## config.mk

```make
export PLATFORM = ihp-sg13g2
export DESIGN_NAME = product_inventory
export DESIGN_NICKNAME = d
export VERILOG_FILES = /design/src/rtl/product_inventory.sv
export SDC_FILE = /design/constraint.sdc
export NUM_CORES = 1
export LEC_CHECK = 0
export BUFFER_PORTS_ARGS = -buffer_cell sg13g2_buf_2
export CORE_ASPECT_RATIO = 0.7
export CORE_MARGIN = 20
export CORE_UTILIZATION = 25
export CTS_CLUSTER_SIZE = 5
export DETAILED_ROUTE_END_ITERATION = 10
export HOLD_SLACK_MARGIN = 0.03
export PLACE_DENSITY = 0.48
export SLEW_MARGIN = 20
export SYNTH_ARGS = -nofsm -noshare
export SYNTH_HDL_FRONTEND = slang
export SYNTH_SLANG_ARGS = --single-unit
```

## constraint.sdc

```tcl
create_clock -name clk -period 2.8 [get_ports clk]
set_input_delay 0.28 -clock clk [delete_from_list [all_inputs] [get_ports clk]]
set_output_delay 0.28 -clock clk [all_outputs]
set_load 0.02 [all_outputs]
```

## src/rtl/product_inventory.sv

```systemverilog
// Per-slot stock counter bank behind a valid/ready request port.
// Each request walks IDLE -> LOOKUP -> UPDATE -> RESP; only the addressed slot is written.
module product_inventory #(
  parameter int N_PROD   = 10,
  parameter int CNT_W    = 4,
  parameter int INIT_CNT = 0
) (
  input  logic              clk,
  input  logic              rst,
  input  logic              req_valid,
  output logic              req_ready,
  input  logic [3:0]        req_prod,
  input  logic [1:0]        req_op,
  input  logic [CNT_W-1:0]  req_qty,
  output logic              resp_valid,
  input  logic              resp_ready,
  output logic              resp_in_stock,
  output logic [CNT_W-1:0]  resp_count,
  output logic [1:0]        resp_err,
  output logic [N_PROD-1:0] empty_mask
);

  typedef enum logic [1:0] {IDLE, LOOKUP, UPDATE, RESP} state_e;

  localparam logic [1:0] OP_DISPENSE = 2'b01;
  localparam logic [1:0] OP_RESTOCK  = 2'b10;
  localparam logic [1:0] OP_RSVD     = 2'b11;

  localparam logic [1:0] ERR_OK    = 2'b00;
  localparam logic [1:0] ERR_BAD   = 2'b01;
  localparam logic [1:0] ERR_SHORT = 2'b10;
  localparam logic [1:0] ERR_SAT   = 2'b11;

  localparam logic [CNT_W-1:0] CNT_MAX  = '1;
  localparam logic [CNT_W-1:0] INIT_VAL = CNT_W'(INIT_CNT);

  state_e              state_q;
  logic [3:0]          prod_q;
  logic [1:0]          op_q;
  logic [CNT_W-1:0]    qty_q;
  logic [CNT_W-1:0]    hold_q;
  logic                bad_q;
  logic [CNT_W-1:0]    cnt_q [N_PROD];
  logic [N_PROD-1:0]   empty_q;
  logic                ready_q;
  logic                resp_valid_q;
  logic                resp_in_stock_q;
  logic [CNT_W-1:0]    resp_count_q;
  logic [1:0]          resp_err_q;

  logic [CNT_W-1:0]    rd_cnt_d;
  logic                bad_d;
  logic [CNT_W:0]      sum_d;
  logic [CNT_W-1:0]    new_cnt_d;
  logic [1:0]          new_err_d;

  // Read mux over the slots; an out-of-range product simply reads zero.
  always_comb begin
    rd_cnt_d = '0;
    for (int i = 0; i < N_PROD; i++) begin
      if (prod_q == 4'(i + 1)) rd_cnt_d = cnt_q[i];
    end
    bad_d = (prod_q == 4'd0) || (prod_q > 4'(N_PROD)) || (op_q == OP_RSVD);
  end

  // Result of the operation on the held count; the extra sum bit flags restock overflow.
  always_comb begin
    sum_d     = {1'b0, hold_q} + {1'b0, qty_q};
    new_cnt_d = hold_q;
    new_err_d = ERR_OK;
    if (bad_q) begin
      new_cnt_d = '0;
      new_err_d = ERR_BAD;
    end else begin
      case (op_q)
        OP_DISPENSE: begin
          if (qty_q > hold_q) new_err_d = ERR_SHORT;
          else                new_cnt_d = hold_q - qty_q;
        end
        OP_RESTOCK: begin
          if (sum_d[CNT_W]) begin
            new_cnt_d = CNT_MAX;
            new_err_d = ERR_SAT;
          end else begin
            new_cnt_d = sum_d[CNT_W-1:0];
          end
        end
        default: ;
      endcase
    end
  end

  // NOTE: all state below uses non-blocking assignments so every register samples pre-edge values.
  always_ff @(posedge clk) begin
    if (rst) begin
      state_q         <= IDLE;
      ready_q         <= 1'b1;
      prod_q          <= '0;
      op_q            <= '0;
      qty_q           <= '0;
      hold_q          <= '0;
      bad_q           <= 1'b0;
      resp_valid_q    <= 1'b0;
      resp_in_stock_q <= 1'b0;
      resp_count_q    <= '0;
      resp_err_q      <= ERR_OK;
      // NOTE: the slot array is small and must come up at INIT_CNT, so it is reset like any register.
      for (int i = 0; i < N_PROD; i++) cnt_q[i] <= INIT_VAL;
      empty_q         <= (INIT_VAL == '0) ? '1 : '0;
    end else begin
      case (state_q)
        IDLE: begin
          if (req_valid && ready_q) begin
            prod_q  <= req_prod;
            op_q    <= req_op;
            qty_q   <= req_qty;
            ready_q <= 1'b0;
            state_q <= LOOKUP;
          end
        end
        LOOKUP: begin
          hold_q  <= rd_cnt_d;
          bad_q   <= bad_d;
          state_q <= UPDATE;
        end
        UPDATE: begin
          if (!bad_q) begin
            for (int i = 0; i < N_PROD; i++) begin
              if (prod_q == 4'(i + 1)) begin
                cnt_q[i]   <= new_cnt_d;
                empty_q[i] <= (new_cnt_d == '0);
              end
            end
          end
          resp_count_q    <= new_cnt_d;
          resp_err_q      <= new_err_d;
          resp_in_stock_q <= (new_cnt_d != '0);
          resp_valid_q    <= 1'b1;
          state_q         <= RESP;
        end
        RESP: begin
          // Response registers are left untouched here, so they hold through back-pressure.
          if (resp_ready) begin
            resp_valid_q <= 1'b0;
            ready_q      <= 1'b1;
            state_q      <= IDLE;
          end
        end
        default: state_q <= IDLE;
      endcase
    end
  end

  assign req_ready     = ready_q;
  assign resp_valid    = resp_valid_q;
  assign resp_in_stock = resp_in_stock_q;
  assign resp_count    = resp_count_q;
  assign resp_err      = resp_err_q;
  assign empty_mask    = empty_q;

endmodule

```

# Yosys cells after proc, flatten, opt, wreduce, memory -nomap -nowiden
# Memories as Yosys holds them, arrays and structs flattened.
# Cells that the tools add are included.
[word_totals] ramBits=40 latch_bits=0 inputBits=14 out_inout_bits=19 romBits=0 elab_cells=166 regBits=36 memories=1
[memory_table] name="cnt_q" words=10 width=4 read_ports=10 rd_ports_with_merged_regs=0 wr=10 line_no="43" text="logic [CNT_W-1:0] cnt_q [N_PROD];"
[classes] n_lt_le_gt_ge=2 addsub=2 n_shift=0 reduce_logical=23 n_div=0 n_eq_ne=18 n_mux=88 bitwise=11 mul=0
[ops] cell="2-to-1 mux 4 bit" n=23
[ops] cell="2-to-1 mux 1 bit" n=55
[ops] cell="AND reduction 3 bit" n=11
[ops] cell="equality test 4 x 3 -> 1 bit, second input constant" n=4
[ops] cell="equality test 4 bit, second input constant" n=3
[ops] cell="2-to-1 mux 2 bit" n=5
[ops] cell="bitwise OR 1 bit" n=10
[ops] cell="equality test 2 bit, second input constant" n=4
[ops] cell="equality test 4 x 2 -> 1 bit, second input constant" n=2
[ops] cell="zero test 4 bit" n=2
[ops] cell="one-hot mux 2 bit (4 select lines)" n=1
[ops] cell="one-hot mux 4 bit (2 select lines)" n=1
[ops] cell="AND reduction 2 bit" n=3
[ops] cell="adder 4 x 4 -> 5 bit" n=1
[ops] cell="equality test 2 x 1 -> 1 bit, second input constant" n=2
[ops] cell="equality test 4 x 1 -> 1 bit, second input constant" n=1
[ops] cell="> comparator 4 bit" n=1
[ops] cell="> comparator 4 bit, second input constant" n=1
[ops] cell="!= test 2 bit, second input constant" n=2
[ops] cell="one-hot mux 1 bit (2 select lines)" n=2
[ops] cell="one-hot mux 2 bit (2 select lines)" n=1
[ops] cell="nonzero test 2 bit" n=2
[ops] cell="nonzero test 4 bit" n=1
[ops] cell="subtractor 4 bit" n=1
[ops] cell="other kinds (4)" n=5

# Logic depth before layout (Yosys ltp)
# Gate-level depths: netlist of run 1.
[logic_depth] ltp_word=11 mapped_depth=10 mapped_depth_nobuf=7

# Worst setup path after synthesis of run 1
# No wires, ideal clock.
[synth_timing] path_type="reg2reg" startpoint="register qty_q[0]" endpoint="register empty_q[8], in the netlist empty_mask[8]" arrival_ps=1309 setup_time_ps=117 stages_incl_launch_ff=11 required_ps=2683 period_less_slack_ps=1426 path_buffers=3 setup_slack_ps=1374 path_cell_list="dfrbpq_1 -> buf_16 -> nor2b_2 -> a221oi_1 -> buf_4 -> o21ai_1 -> a22oi_1 -> a21oi_2 -> and4_1 -> buf_8 -> a21o_1"
[synth_via] elab_chain_len=5 elab_cells_between_ends=8 classes_between="2 x add/sub; 1 x order compare; 4 x mux; 1 x reduce/logical"
[synth_lines] element="from (decl)" line_no="40" text="logic [CNT_W-1:0] qty_q;"
[synth_lines] element="from (signal assigned)" line_no="116" text="qty_q <= req_qty;"
[synth_lines] element="adder 4 x 4 -> 5 bit (tied with other cells)" line_no="68" text="sum_d = {1'b0, hold_q} + {1'b0, qty_q};"
[synth_lines] element="2-to-1 mux 4 bit (on tied branches)" line_no="81, 77"
[synth_lines] element="one-hot mux 4 bit (2 select lines) (*)" line_no="75" text="case (op_q)"
[synth_lines] element="2-to-1 mux 4 bit (*)" line_no="71" text="if (bad_q) begin"
[synth_lines] element="zero test 4 bit (*)" line_no="131" text="empty_q[i] <= (new_cnt_d == '0);"
[synth_lines] element="to (signal assigned)" line_no="109" text="empty_q <= (INIT_VAL == '0) ? '1 : '0;"
[synth_lines] element="to (signal, indexed assignment)" line_no="131"
[synth_lines] element="to (decl)" line_no="44" text="logic [N_PROD-1:0] empty_q;"
# Every way passes the cells marked *; elsewhere a longest branch is shown, timed or not.
# A chain may end at the register's enable or synchronous reset.

# Worst setup path after layout of run 1
[layout_timing] startpoint="register hold_q[1]" endpoint="register empty_q[3], in the netlist empty_mask[3]"
[layout_via] elab_chain_len=5 elab_cells_between_ends=8 classes_between="2 x add/sub; 1 x order compare; 4 x mux; 1 x reduce/logical"
[layout_lines] element="from (decl)" line_no="41" text="logic [CNT_W-1:0] hold_q;"
[layout_lines] element="from (signal assigned)" line_no="122" text="hold_q <= rd_cnt_d;"
[layout_lines] element="adder 4 x 4 -> 5 bit (tied with other cells)" line_no="68"
[layout_lines] element="2-to-1 mux 4 bit (on tied branches)" line_no="81, 77"
[layout_lines] element="one-hot mux 4 bit (2 select lines) (*)" line_no="75"
[layout_lines] element="2-to-1 mux 4 bit (*)" line_no="71"
[layout_lines] element="zero test 4 bit (*)" line_no="131"
# Marks and branches as above.

==> out/qor.csv, run 1 <==
metric;value;unit
cap_viol_max_count;0;
cts_buffers;17;
core_area;30700;um^2
wl_per_cell;28.5;um
cp_num_buf_inv;1;
hpwl;14900;um
start_kind;register;
cp_num_cells;8;
grt_antenna_before_repair;0;
synth-seq-area-share;0.465;
drv_fanout;1;
crit_arrival;2.33;ns
rr_startpoint;hold_q[1];
slew_viol_final;0;
insertion_delay;0.30;ns
gr-usage-all-layers;0.0520;
r2r-end;empty_mask[3];
grt_use_metal3;0.106;
crit_start;hold_q[1];
die_area;48200;um^2
grt-busiest-layer;Metal3;
period_share;0.781;
grt_pass1_vias;4141;
finalInstanceArea;9320;um^2
cts_resized;0;
ys_types;37;
yosys_register_bits;76;
wl;18500;um
netlist_instances;533;
min_path_type;input pin to register;
fin_worst_skew;0.00616;ns
synth_ff_type;dfrbpq_1;
reg2reg_slack;0.61;ns
die_w;254;um
hold_slack;0.157;ns
setup-violations-final;0;
nets;661;
cts_setup_buffers;0;
area_growth;16.4;%
rsz0062_at_grt;no;
metal4_usage;0;
finalPower;3.02;mW
worst_ir_drop_vdd;0.00404;V
layout_commonest_cell;nand2_1;
tns;0;ns
grt-ovfl-total;0;
ioPinCount;33;
p_leak;1370;nW
hold_buffers;0;
violations;max-fanout violations;
die_y;190;um
clk_pin_slew;0.03;ns
path_max_fanout;8;
n_antenna_cell;0;
max_stage_delay;0.53;ns
cts_tree;done;
critical-path-top-delay-family;simple AND/OR/NAND/NOR gates;
first_iter_violations;170;
drcViolationCount;0;
yosysWarnings;1;
power_density;324;nW/um^2
avgViaCountPerCell;5.95;
placed_area;8550;um^2
drive_above_1_share;0.0863;
hold_viol_final;0;
cp-endpoint;empty_mask[3];
critical_path.cell_chain;buf_1 > nand2b_1 > a221oi_1 > a22oi_1 > mux2_1 > nor2b_1 > nand4_1 > o21ai_1;
outcome;complete, but fails checks;
slowest_stage;nand4_1;
relSlewSlack;0.733;
r2r_cells;8;
port_buffers;32;
metal2_usage;0.101;
vias;3860;
tightestPinTransition;0.670;ns
routabilityCongestion;0.473;
max_freq;457;MHz
antenna_left;0;
synth.cell_area;8010;um^2
h-tree-depth;4;
clk_root_buffer_cell;buf_8;
drtPass1Iterations;4;
syn_avg_cell_area;15.0;um^2
cp_data_required_time;2.94;ns
start_util;0.261;
clk_path_buf_depth;2;
timing.final.crit_period;2.19;ns
grt_pass1_wl;28200;um
grt_max_degree;17;
layout_common_cells;nand2_1 (88), dfrbpq_1 (76), tiehi (76);
core.rowCount;38;
setup.worst_path.end_class;register;
taps;0;
clkSinkCount;76;
criticalPathCategory;register to register;
==> routing by layer <==
| metal | wire (um) | up-vias |
|---|---|---|
| Metal5 | 0 | - |
| Metal3 | 10300 | 44 |
| Metal2 | 7940 | 1782 |
| Metal1 | - | 2034 |
| Metal4 | 226 | 0 |
==> logic make-up (layout without fill, tap and decap cells) <==
logic type	count (synthesis)	count (layout)	share of synthesized area
other cells	1	76	0.000906
xor+xnor	4	4	0.00725
flops	76	76	0.465
buf+inv	61	102	0.0786
mux	7	7	0.0159
compound gates	123	123	0.154
simple gates	261	261	0.279
==> metrics by stage <==
stage / setup WS [ns] / util / instances
after detailed placement: 0.639 / 0.279 / 628
after global routing: 0.447 / 0.304 / 649
final: 0.612 / 0.304 / 649
after CTS: 0.602 / 0.304 / 649
after floorplan: 1.37 / - / 608
after global placement: 0.763 / 0.279 / 628
==> cells in the mapped netlist, drive strengths merged (7+ instances only) <==
| master | number | share of area |
|---|---|---|
| a21o | 11 | 0.017 |
| a21oi | 64 | 0.073 |
| a221oi | 7 | 0.013 |
| a22oi | 18 | 0.024 |
| and2 | 10 | 0.011 |
| and3 | 11 | 0.017 |
| buf | 49 | 0.070 |
| dfrbpq | 76 | 0.47 |
| inv | 12 | 0.0086 |
| mux2 | 7 | 0.016 |
| nand2 | 89 | 0.081 |
| nand2b | 21 | 0.024 |
| nand3 | 22 | 0.025 |
| nand4 | 7 | 0.0095 |
| nor2 | 47 | 0.043 |
| nor2b | 14 | 0.016 |
| nor3 | 24 | 0.027 |
| o21ai | 23 | 0.026 |
==> worst min-delay path, stage by stage <==
cell and delay (ns):
buf_2 0.06, nand2_1 0.03, a21oi_1 0.05
==> flip-flops by register name (all words and copies together), names as in the netlist <==
name and cells:
cnt_q 40, empty_mask 10, hold_q 4, prod_q 4, qty_q 4, resp_count 4
op_q 2, resp_err 2, state_q 2, bad_q 1, req_ready 1, resp_in_stock 1
resp_valid 1
==> final cells by class <==
class,count,area (um^2)
fillers,2084,21400
flip-flops and latches,76,3720
multi-input cells,395,3650
clock buffers,17,749
repair buffers,69,559
tie cells,76,552
inverters,12,68.9
clock inverters,4,21.8
==> how the worst min path moves through the flow <==
stage / slack (ns) / startpoint / end / cells past startpoint
final: 0.16 / req_qty[2] / qty_q[2] / 3
after global routing: 0.15 / req_prod[2] / prod_q[2] / 3
after CTS: 0.14 / req_qty[2] / qty_q[2] / 3
after detailed placement: 0.30 / cnt_q[4][0] / cnt_q[4][0] / 2
after global placement: 0.29 / cnt_q[1][0] / cnt_q[1][0] / 2
after floorplan: 0.28 / cnt_q[8][3] / cnt_q[8][3] / 2
==> where the power goes <==
part	internal (mW)	switching (mW)
registers	1.49	0.0209
clock network	0.858	0.371
logic	0.0834	0.194
Note: power is estimated with default switching activity, not from simulation.
==> inputs of run 2 (changes only) <==
==> constraint.sdc (replaced) <==
create_clock -name clk -period 2.15 [get_ports clk]
set_input_delay 0.215 -clock clk [delete_from_list [all_inputs] [get_ports clk]]
set_output_delay 0.215 -clock clk [all_outputs]
set_load 0.02 [all_outputs]
==> out/qor.csv, run 2 (synthesis gave the netlist of run 1 again) <==
metric;value;unit
die_w;254;um
layout_common_cells;nand2_1 (88), dfrbpq_1 (76), tiehi (76);
first_iter_violations;216;
max_freq;518;MHz
finalPower;3.94;mW
grt_pass1_wl;29300;um
hold_viol_final;0;
drv_fanout;1;
grt_pass1_vias;4262;
drcViolationCount;0;
gr-usage-all-layers;0.0539;
crit_arrival;2.09;ns
violations;max-fanout violations;
hold_slack;0.0844;ns
clk_path_buf_depth;2;
start_kind;register;
antenna_left;0;
insertion_delay;0.30;ns
routabilityCongestion;0.476;
switching_share;0.196;
wl;19000;um
p_sw;0.771;mW
drtPass1Iterations;4;
slew_viol_final;0;
cts_setup_buffers;0;
avgViaCountPerCell;5.96;
max_stage_delay;0.39;ns
grt-ovfl-total;0;
grt_max_degree;17;
worst_ir_drop_vdd;0.00545;V
taps;0;
internal_power;3.17;mW
drive_above_1_share;0.0928;
hold_buffers;0;
ioPinCount;33;
finalInstanceArea;9390;um^2
power_frac_comb;0.093;
period_share;0.898;
critical_path.cell_chain;nor2b_2 > a221oi_1 > o21ai_1 > a22oi_1 > a21o_1 > buf_1 > nor2_1 > nor3_1;
power_density;420;nW/um^2
setup-violations-final;0;
cp_data_required_time;2.31;ns
wl_per_cell;28.9;um
hpwl;15100;um
clk_pin_slew;0.03;ns
clk_root_buffer_cell;buf_8;
tns;0;ns
die_area;48200;um^2
nets;669;
core.rowCount;38;
power.clock.fraction;0.407;
relSlewSlack;0.824;
h-tree-depth;4;
cts_tree;done;
cts_resized;0;
fin_worst_skew;0.00378;ns
placed_area;8620;um^2
die_y;190;um
clkSinkCount;76;
criticalPathCategory;register to register;
cts_buffers;17;
outcome;complete, but fails checks;
cap_viol_max_count;0;
min_path_type;input pin to register;
vias;3913;
port_buffers;32;
path_max_fanout;8;
fin_ws;0.218;ns
tightestPinTransition;0.442;ns
n_antenna_cell;0;
dp_slack;0.278;ns
seqPwrFrac;0.499;
slowest_stage;a221oi_1;
regMostFlops;cnt_q;
fillers;2088;
largest_register_ffs;40;
layout_commonest_cell;nand2_1;
p_leak;1360;nW
start_util;0.261;
setup.worst_path.end_class;register;
rsz0062_at_grt;no;
timing.final.crit_period;1.93;ns
grt_antenna_before_repair;0;
core_area;30700;um^2
area_growth;17.2;%
## run 2: changes by cell type in the layout (fill, tap and decap cells not counted)
| cell | change |
|---|---|
| buf_1 | +3 |
| buf_2 | +5 |
## run 2: power groups by stage
| stage | sequential [mW] | clock [mW] | combinational, mW |
|---|---|---|---|
| floorplan | 1.97 | 0 | 0.300 |
| global placement | 1.98 | 0 | 0.362 |
| detailed placement | 1.99 | 0 | 0.363 |
| CTS | 1.97 | 1.63 | 0.365 |
| global route | 1.97 | 1.69 | 0.409 |
| finish | 1.97 | 1.61 | 0.368 |
## run 2: path summary, 6_finish.rpt
check,slack (ns),start,to,depth (start not counted)
max reg2reg,0.22,qty_q[0],cnt_q[7][1],8
max,0.22,qty_q[0],cnt_q[7][1],8
min reg2reg,0.30,cnt_q[1][3],cnt_q[1][3],2
min,0.08,req_qty[1],qty_q[1],3
## run 2: critical path: cells and delay by family (launching register included)
family          cells  cell delay [ns]
compound gates      4             1.03
simple gates        3             0.31
flops               1             0.23
buf+inv             1             0.22
## run 2: stage by stage
| step | utilization | std cells |
|---|---|---|
| floorplan | - | 608 |
| global placement | 0.281 | 636 |
| detailed placement | 0.281 | 636 |
| CTS | 0.306 | 657 |
| global route | 0.306 | 657 |
| finish | 0.306 | 657 |
## run 2: area by class of cell
type	instances	area, um^2	area share
flip-flops and latches	76	3720	0.397
inverters	12	68.9	0.00734
clock inverters	4	21.8	0.00232
repair buffers	77	626	0.0667
multi-input cells	395	3650	0.388
clock buffers	17	749	0.0798
tie cells	76	552	0.0588
## run 2: metal layers
| layer | wire length (um) | GRT usage |
|---|---|---|
| Metal3 | 10300 | 0.106 |
| Metal5 | 0 | 0 |
| Metal4 | 240 | 0 |
| Metal2 | 8430 | 0.109 |
==> inputs of run 3 (changes only) <==
--- a/config.mk
+++ b/config.mk
@@ -11,6 +11,7 @@
 export CORE_UTILIZATION = 25
 export CTS_CLUSTER_SIZE = 5
 export DETAILED_ROUTE_END_ITERATION = 10
+export GPL_TIMING_DRIVEN = 0
 export HOLD_SLACK_MARGIN = 0.03
 export PLACE_DENSITY = 0.48
 export SLEW_MARGIN = 20
==> out/qor.csv, run 3 (synthesis gave the netlist of run 1 again) <==
metric;value;unit
criticalPathCategory;register to register;
wl_per_cell;31.3;um
cts_buffers;17;
die_area;48200;um^2
fin_ws;0.119;ns
relSlewSlack;0.758;
final_core_util;0.321;
power.clock.fraction;0.400;
core.rowCount;38;
h-tree-depth;4;
finalInstanceArea;9830;um^2
nets;703;
area_growth;22.8;%
switching_share;0.204;
clk_pin_slew;0.03;ns
port_buffers;31;
drcViolationCount;0;
cap_viol_max_count;0;
max_freq;492;MHz
tightestPinTransition;0.606;ns
setup-violations-final;0;
violations;max-fanout violations;
drv_fanout;1;
dp_slack;0.0918;ns
largest_register_ffs;40;
outcome;complete, but fails checks;
insertion_delay;0.30;ns
power_frac_comb;0.119;
layout_commonest_cell;nand2_1;
cts_tree;done;
drtPass1Iterations;4;
period_share;0.945;
min_path_type;input pin to register;
internal_power;3.23;mW
timing.final.crit_period;2.03;ns
grt_pass1_wl;32300;um
die_w;254;um
hpwl;17200;um
cp-endpoint;cnt_q[6][3];
vias;4153;
grt-ovfl-total;0;
hold_buffers;0;
start_util;0.261;
r2r_cells;11;
ioPinCount;33;
core_area;30700;um^2
slew_viol_final;0;
grt_pass1_vias;4407;
avgViaCountPerCell;6.01;
reg2reg_slack;0.12;ns
taps;0;
first_iter_violations;348;
fin_worst_skew;0.0132;ns
placed_area;9060;um^2
p_leak;1340;nW
power_density;413;nW/um^2
antenna_left;0;
start_kind;register;
setup.worst_path.end_class;register;
drive_above_1_share;0.111;
worst_ir_drop_vdd;0.00569;V
crit_start;hold_q[2];
grt_max_degree;17;
n_antenna_cell;0;
seqPwrFrac;0.481;
regMostFlops;cnt_q;
rsz0062_at_grt;no;
path_max_fanout;8;
cp_data_required_time;2.31;ns
rr_startpoint;hold_q[2];
layout_common_cells;nand2_1 (88), dfrbpq_1 (76), tiehi (76);
clkSinkCount;76;
clk_path_buf_depth;2;
tns;0;ns
wl;21600;um
crit_arrival;2.19;ns
die_y;190;um
r2r-end;cnt_q[6][3];
routabilityCongestion;0.486;
gr-usage-all-layers;0.0610;
clk_root_buffer_cell;buf_8;
p_sw;0.829;mW
grt_antenna_before_repair;0;
finalPower;4.06;mW
hold_viol_final;0;
## run 3: cell types whose count changed in the layout (fill, tap and decap cells not counted), sizes merged
cell | before | now
buf | 94 | 128
## run 3: power groups by stage
stage                     sequential (mW)  combinational (mW)  clock [mW]
after global routing                 1.96               0.528        1.70
after detailed placement             1.97               0.474           0
after floorplan                      1.97               0.300           0
after CTS                            1.95               0.476        1.65
after global placement               1.97               0.435           0
final                                1.95               0.483        1.62
## run 3: what timing repair did
item                                    in CTS  in global routing
endpoints found under the setup margin       0                 16
resized for setup                            0                  3
setup buffers                                0                  0
## run 3: layout make-up
class | count | area [um^2]
fill | 2063 | 20800
sequential | 76 | 3720
multi-input combinational | 395 | 3650
clock buffer | 17 | 749
buffer | 49 | 561
tie | 76 | 552
timing repair buffer | 62 | 512
inverter | 12 | 68.9
clock inverter | 4 | 21.8
## run 3: routing by layer
layer / vias to the layer above / routed length [um] / GRT usage
Metal5: - / 255 / 0.00156
Metal4: 9 / 700 / 0.00109
Metal3: 121 / 11800 / 0.120
Metal2: 1901 / 8880 / 0.121
Metal1: 2122 / - / -
## run 3: critical path, cell delays in order (launching register included)
cell	delay (ns)
dfrbpq_1	0.19
buf_8	0.07
buf_1	0.18
nand2_1	0.15
a221oi_1	0.28
nor2_1	0.08
o21ai_1	0.17
and3_1	0.21
buf_2	0.14
buf_1	0.24
nand2_1	0.10
a21oi_1	0.09
## run 3: worst min-delay path by stage
stage	from	end	slack, ns	depth (start not counted)
CTS	req_qty[0]	qty_q[0]	0.07	3
finish	req_qty[0]	qty_q[0]	0.09	3
detailed placement	cnt_q[1][0]	cnt_q[1][0]	0.29	2
global placement	cnt_q[6][0]	cnt_q[6][0]	0.29	2
floorplan	cnt_q[8][3]	cnt_q[8][3]	0.28	2
global route	req_qty[0]	qty_q[0]	0.05	3
## run 3: per-stage QoR
stage | hold WS (ns) | std cells
detailed placement | 0.293 | 670
CTS | 0.0730 | 691
finish | 0.0860 | 691
floorplan | 0.276 | 608
global placement | 0.288 | 639
global route | 0.0491 | 691
